==> src/rtl/regfile_pkg.sv <==
// Shared register-file constants and the read-sequencer state encoding.
package regfile_pkg;
  localparam int REG_ID_W = 4;
  localparam int DATA_W   = 16;
  localparam int NUM_REGS = 16;

  typedef enum logic [1:0] {
    IDLE = 2'd0,
    READ = 2'd1,
    RESP = 2'd2
  } rd_state_t;
endpackage

==> src/rtl/rr_arbiter.sv <==
// Combinational round-robin pick: first set request at or above ptr, wrapping at N-1.
module rr_arbiter #(
  parameter int N     = 3,
  parameter int IDX_W = (N > 1) ? $clog2(N) : 1
) (
  input  logic [N-1:0]     req,
  input  logic [IDX_W-1:0] ptr,
  output logic [N-1:0]     gnt,
  output logic [IDX_W-1:0] idx
);
  logic             found;
  logic [IDX_W:0]   sum;
  logic [IDX_W-1:0] cidx;

  always_comb begin
    gnt   = '0;
    idx   = '0;
    found = 1'b0;
    sum   = '0;
    cidx  = '0;
    for (int k = 0; k < N; k++) begin
      sum = {1'b0, ptr} + (IDX_W+1)'(k);
      if (sum >= (IDX_W+1)'(N)) sum = sum - (IDX_W+1)'(N);
      cidx = sum[IDX_W-1:0];
      if (!found && req[cidx]) begin
        found     = 1'b1;
        gnt[cidx] = 1'b1;
        idx       = cidx;
      end
    end
  end
endmodule

==> src/rtl/regfile_rd_arbiter.sv <==
// Round-robin sharing of the register file's single async read port, with
// same-cycle writeback bypass and a snapshot valid/ready response.
module regfile_rd_arbiter #(
  parameter int NUM_REQ  = 3,
  parameter int REG_ID_W = regfile_pkg::REG_ID_W,
  parameter int DATA_W   = regfile_pkg::DATA_W
) (
  input  logic                         clk,
  input  logic                         rst,
  input  logic [NUM_REQ-1:0]           req_valid,
  input  logic [NUM_REQ*REG_ID_W-1:0]  req_reg_id,
  output logic [NUM_REQ-1:0]           req_ready,
  output logic                         rf_rd_en,
  output logic [REG_ID_W-1:0]          rf_rd_id,
  input  logic [DATA_W-1:0]            rf_rd_data,
  input  logic                         wr_en,
  input  logic [REG_ID_W-1:0]          wr_id,
  input  logic [DATA_W-1:0]            wr_data,
  output logic [NUM_REQ-1:0]           rsp_valid,
  input  logic [NUM_REQ-1:0]           rsp_ready,
  output logic [DATA_W-1:0]            rsp_data
);
  import regfile_pkg::*;

  localparam int IDX_W = (NUM_REQ > 1) ? $clog2(NUM_REQ) : 1;

  rd_state_t             state_q, state_d;
  logic [IDX_W-1:0]      ptr_q, ptr_d, owner_q, owner_d;
  logic [REG_ID_W-1:0]   id_q, id_d;
  logic [DATA_W-1:0]     data_q, data_d;
  logic [NUM_REQ-1:0]    pick_gnt;
  logic [IDX_W-1:0]      pick_idx;

  rr_arbiter #(.N(NUM_REQ), .IDX_W(IDX_W)) u_rr (
    .req (req_valid),
    .ptr (ptr_q),
    .gnt (pick_gnt),
    .idx (pick_idx)
  );

  // id_q only changes on the edge into READ, so it doubles as the held read index.
  assign rf_rd_id = id_q;
  assign rsp_data = data_q;

  always_comb begin
    state_d   = state_q;
    ptr_d     = ptr_q;
    owner_d   = owner_q;
    id_d      = id_q;
    data_d    = data_q;
    req_ready = '0;
    rf_rd_en  = 1'b0;
    rsp_valid = '0;
    if (!rst) begin
      case (state_q)
        IDLE: begin
          req_ready = pick_gnt;
          if (|req_valid) begin
            owner_d = pick_idx;
            id_d    = req_reg_id[pick_idx*REG_ID_W +: REG_ID_W];
            ptr_d   = (int'(pick_idx) == NUM_REQ-1) ? '0 : pick_idx + 1'b1;
            state_d = READ;
          end
        end
        READ: begin
          rf_rd_en = 1'b1;
          data_d   = (wr_en && wr_id == id_q) ? wr_data : rf_rd_data;
          state_d  = RESP;
        end
        RESP: begin
          rsp_valid[owner_q] = 1'b1;
          if (rsp_ready[owner_q]) state_d = IDLE;
        end
        default: state_d = IDLE;
      endcase
    end
  end

  always_ff @(posedge clk) begin
    if (rst) begin
      state_q <= IDLE;
      ptr_q   <= '0;
      owner_q <= '0;
      id_q    <= '0;
      data_q  <= '0;
    end else begin
      state_q <= state_d;
      ptr_q   <= ptr_d;
      owner_q <= owner_d;
      id_q    <= id_d;
      data_q  <= data_d;
    end
  end
endmodule

==> config.mk <==
export PLATFORM = ihp-sg13g2
export DESIGN_NAME = regfile_rd_arbiter
export DESIGN_NICKNAME = d
export VERILOG_FILES = /design/src/rtl/regfile_pkg.sv /design/src/rtl/rr_arbiter.sv /design/src/rtl/regfile_rd_arbiter.sv
export SDC_FILE = /design/constraint.sdc
export NUM_CORES = 1
export LEC_CHECK = 0
export ABC_AREA = 1
export BUFFER_PORTS_ARGS = -buffer_cell sg13g2_buf_2
export CAP_MARGIN = 20
export CORE_ASPECT_RATIO = 0.7
export CORE_MARGIN = 20
export CORE_UTILIZATION = 40
export DETAILED_ROUTE_END_ITERATION = 7
export PLACE_DENSITY = 0.77
export SYNTH_ARGS = -nofsm -noshare
export SYNTH_HDL_FRONTEND = slang
export SYNTH_SLANG_ARGS = --single-unit
==> constraint.sdc <==
create_clock -name clk -period 2.6 [get_ports clk]
set_input_delay 0.52 -clock clk [delete_from_list [all_inputs] [get_ports clk]]
set_output_delay 0.52 -clock clk [all_outputs]
set_load 0.005 [all_outputs]
==> metrics.txt <==
first-pass GRT wire length 11,200 µm; clk root buf buf_4; cell-internal power 0.845 mW; CTS Buffer Depth 2; worst vdd ir 1730 µV; final setup violation count 0; die area 15,900 µm²; Worst Setup Start Kind register; critical path capture point type output port; area growth from synthesis to final layout 33.7%; sequential share of power 53.9%; I/O pin count 84; #FFs+latches synth 25; NetSw 0.349 mW; Pwr Density 304 nW/µm²; Final WS setup 649 ps; DR vias/cell 5.07; initial DRC count 64; Worst-path clk slew 50 ps; Max Freq 513 MHz; total CTS buffers 5; CTS tree done; register area 1220 µm²; Synth Instances 221; ANT cells 0; DP HPWL 6140 µm; Worst EP arrival 1430 ps; fin area 3930 µm²; share of cells above drive strength 1 29.3%; max_slew headroom 89.7%; DR WL Metal3 3330 µm; LEAKAGE 203 nW; # DRC 0; Die H 112 µm; total vias in the final route 1,712; # fillers 431; Starting Density 42.3%; Post-CTS Setup Repair Bufs 0; minimum clock period 1950 ps; routed wire length 7240 µm; Post-CTS Hold Buffers 0; die width 142 µm; clock power share 13.2%; htree depth 2; max-fanout violation count 0; critical path class reg2out; Clock Latency Late Sink 190 ps; WHS 304 ps; Yosys warning count 1; post-cts resize count 0; wire per inst 21.4 µm; Switching Share 29.2%; setup skew after layout 4.05 ps; combinational power share 32.9%; GPL Wtd Cong 0.549; area of the multi-input gates 1410 µm²; Buffers on Ports 83; crit share post-route 75.0%; remaining global-route overflow 0; Cell Area, Placed 3840 µm²; GRT Total Usage 6.24%; Fin Setup TNS 0 ps; core area 6960 µm²; Final #Nets 394; DRT antenna net count 0; status complete, no violations; Place WS 738 ps; RSZ-0062 raised after global routing false; endpoints failing hold 0; Tap Count 0; antenna violations before repair 0; synthesized area 2940 µm²; largest net degree at the start of global routing 9; Top FF cell, synth dfrbpq_1; WL Metal4 55 µm; r2r worst-path depth 8; Slew Limit Fails 0; wl on Metal2 3850 µm; max_cap viols 0; vias in the first global route 1,846; placement row count 18; Post-Syn Area per Cell 13.3 µm²; Hold Crit Class reg2reg; Synth cell types 27; Tot Pwr 1.19 mW; TritonRoute pass-1 iters 4; worst slew pin tran 258 ps; post-synthesis sequential area ratio 41.6%; hold path cells 2; CP max FO 8; CTS Sinks 25; Crit path required time 2080 ps
cells by family (layout without fill, tap and decap cells):
logic type	after synthesis	in the layout	synth area share (%)
xor gates and xnor gates	3	3	1.48
DFF	25	25	41.6
AOI/OAI and AO/OA	50	50	18.7
buffers and inverters	43	136	10.2
other	1	25	0.247
and+or+nand+nor	99	99	27.8
sequential cells by signal, indices dropped and copies added, names as in the netlist:
signal / flops
rsp_data: 16
ptr_q: 2
rf_rd_id: 4
owner_q: 1
state_q: 2
layout make-up:
cell class	count	share of cell area [%]
multi-input combinational	152	35.9
clock buffer	5	1.85
tie	25	4.61
sequential	25	31.1
inverter	33	4.75
timing repair buffer	95	21.4
clock inverter	3	0.415
layer usage:
layer	up-vias	share of wire [%]	track usage (%)
Metal5	-	0	0
Metal4	0	0.76	0
Metal3	16	46	10.7
Metal2	731	53	14.7
Metal1	965	-	-
synthesized netlist by cell type (2+ instances only):
master / count / area share, %
a21oi_1: 27 / 8.3
a221oi_1: 16 / 7.9
a22oi_1: 2 / 0.74
buf_1: 8 / 2.0
dfrbpq_1: 25 / 42
inv_1: 31 / 5.7
nand2_1: 44 / 11
nand2_2: 3 / 1.1
nand3_1: 17 / 5.2
nor2_1: 14 / 3.5
nor2_2: 3 / 1.1
nor2b_1: 7 / 2.2
nor3_1: 6 / 1.9
o21ai_1: 4 / 1.2
xor2_1: 2 / 0.99
path summary, 6_finish.rpt:
kind,startpoint,end,slack [ps]
setup reg to reg,ptr_q[1],rf_rd_id[3],1130
setup / recovery,ptr_q[1],req_ready[2],650
hold reg to reg,rsp_data[14],rsp_data[14],300
hold / removal,rsp_data[14],rsp_data[14],300
placed cells by master, fill, tap and decap left out, types with 4 or more instances in the layout:
cell	count
inv_1	34
nor3_1	6
nor2_1	14
buf_1	12
nor2b_1	7
nand3_1	17
dfrbpq_1	25
o21ai_1	4
buf_4	5
a21oi_1	27
a221oi_1	16
tiehi	25
buf_2	83
nand2_1	44
stage by stage:
stage	utilization, %	instances
detailed placement	55.2	330
CTS	56.5	338
floorplan	-	245
global route	56.5	338
global placement	55.2	330
finish	56.5	338
critical path, cell delays in order (launching register included):
cell      delay, ps
dfrbpq_1        300
xnor2_1         220
nand2_2          80
nand3_1         180
nor2_2          160
a21oi_2         130
nor2_1           70
buf_2            90
power groups by stage:
stage,Clock (mW),Combinational (mW),Sequential [mW]
3_3_place_gp,0,0.388,0.649
5_1_grt,0.180,0.448,0.649
2_1_floorplan,0,0.271,0.643
3_5_place_dp,0,0.392,0.651
4_1_cts,0.167,0.395,0.643
6_report,0.158,0.393,0.644
(Power assumes the default switching activity.)
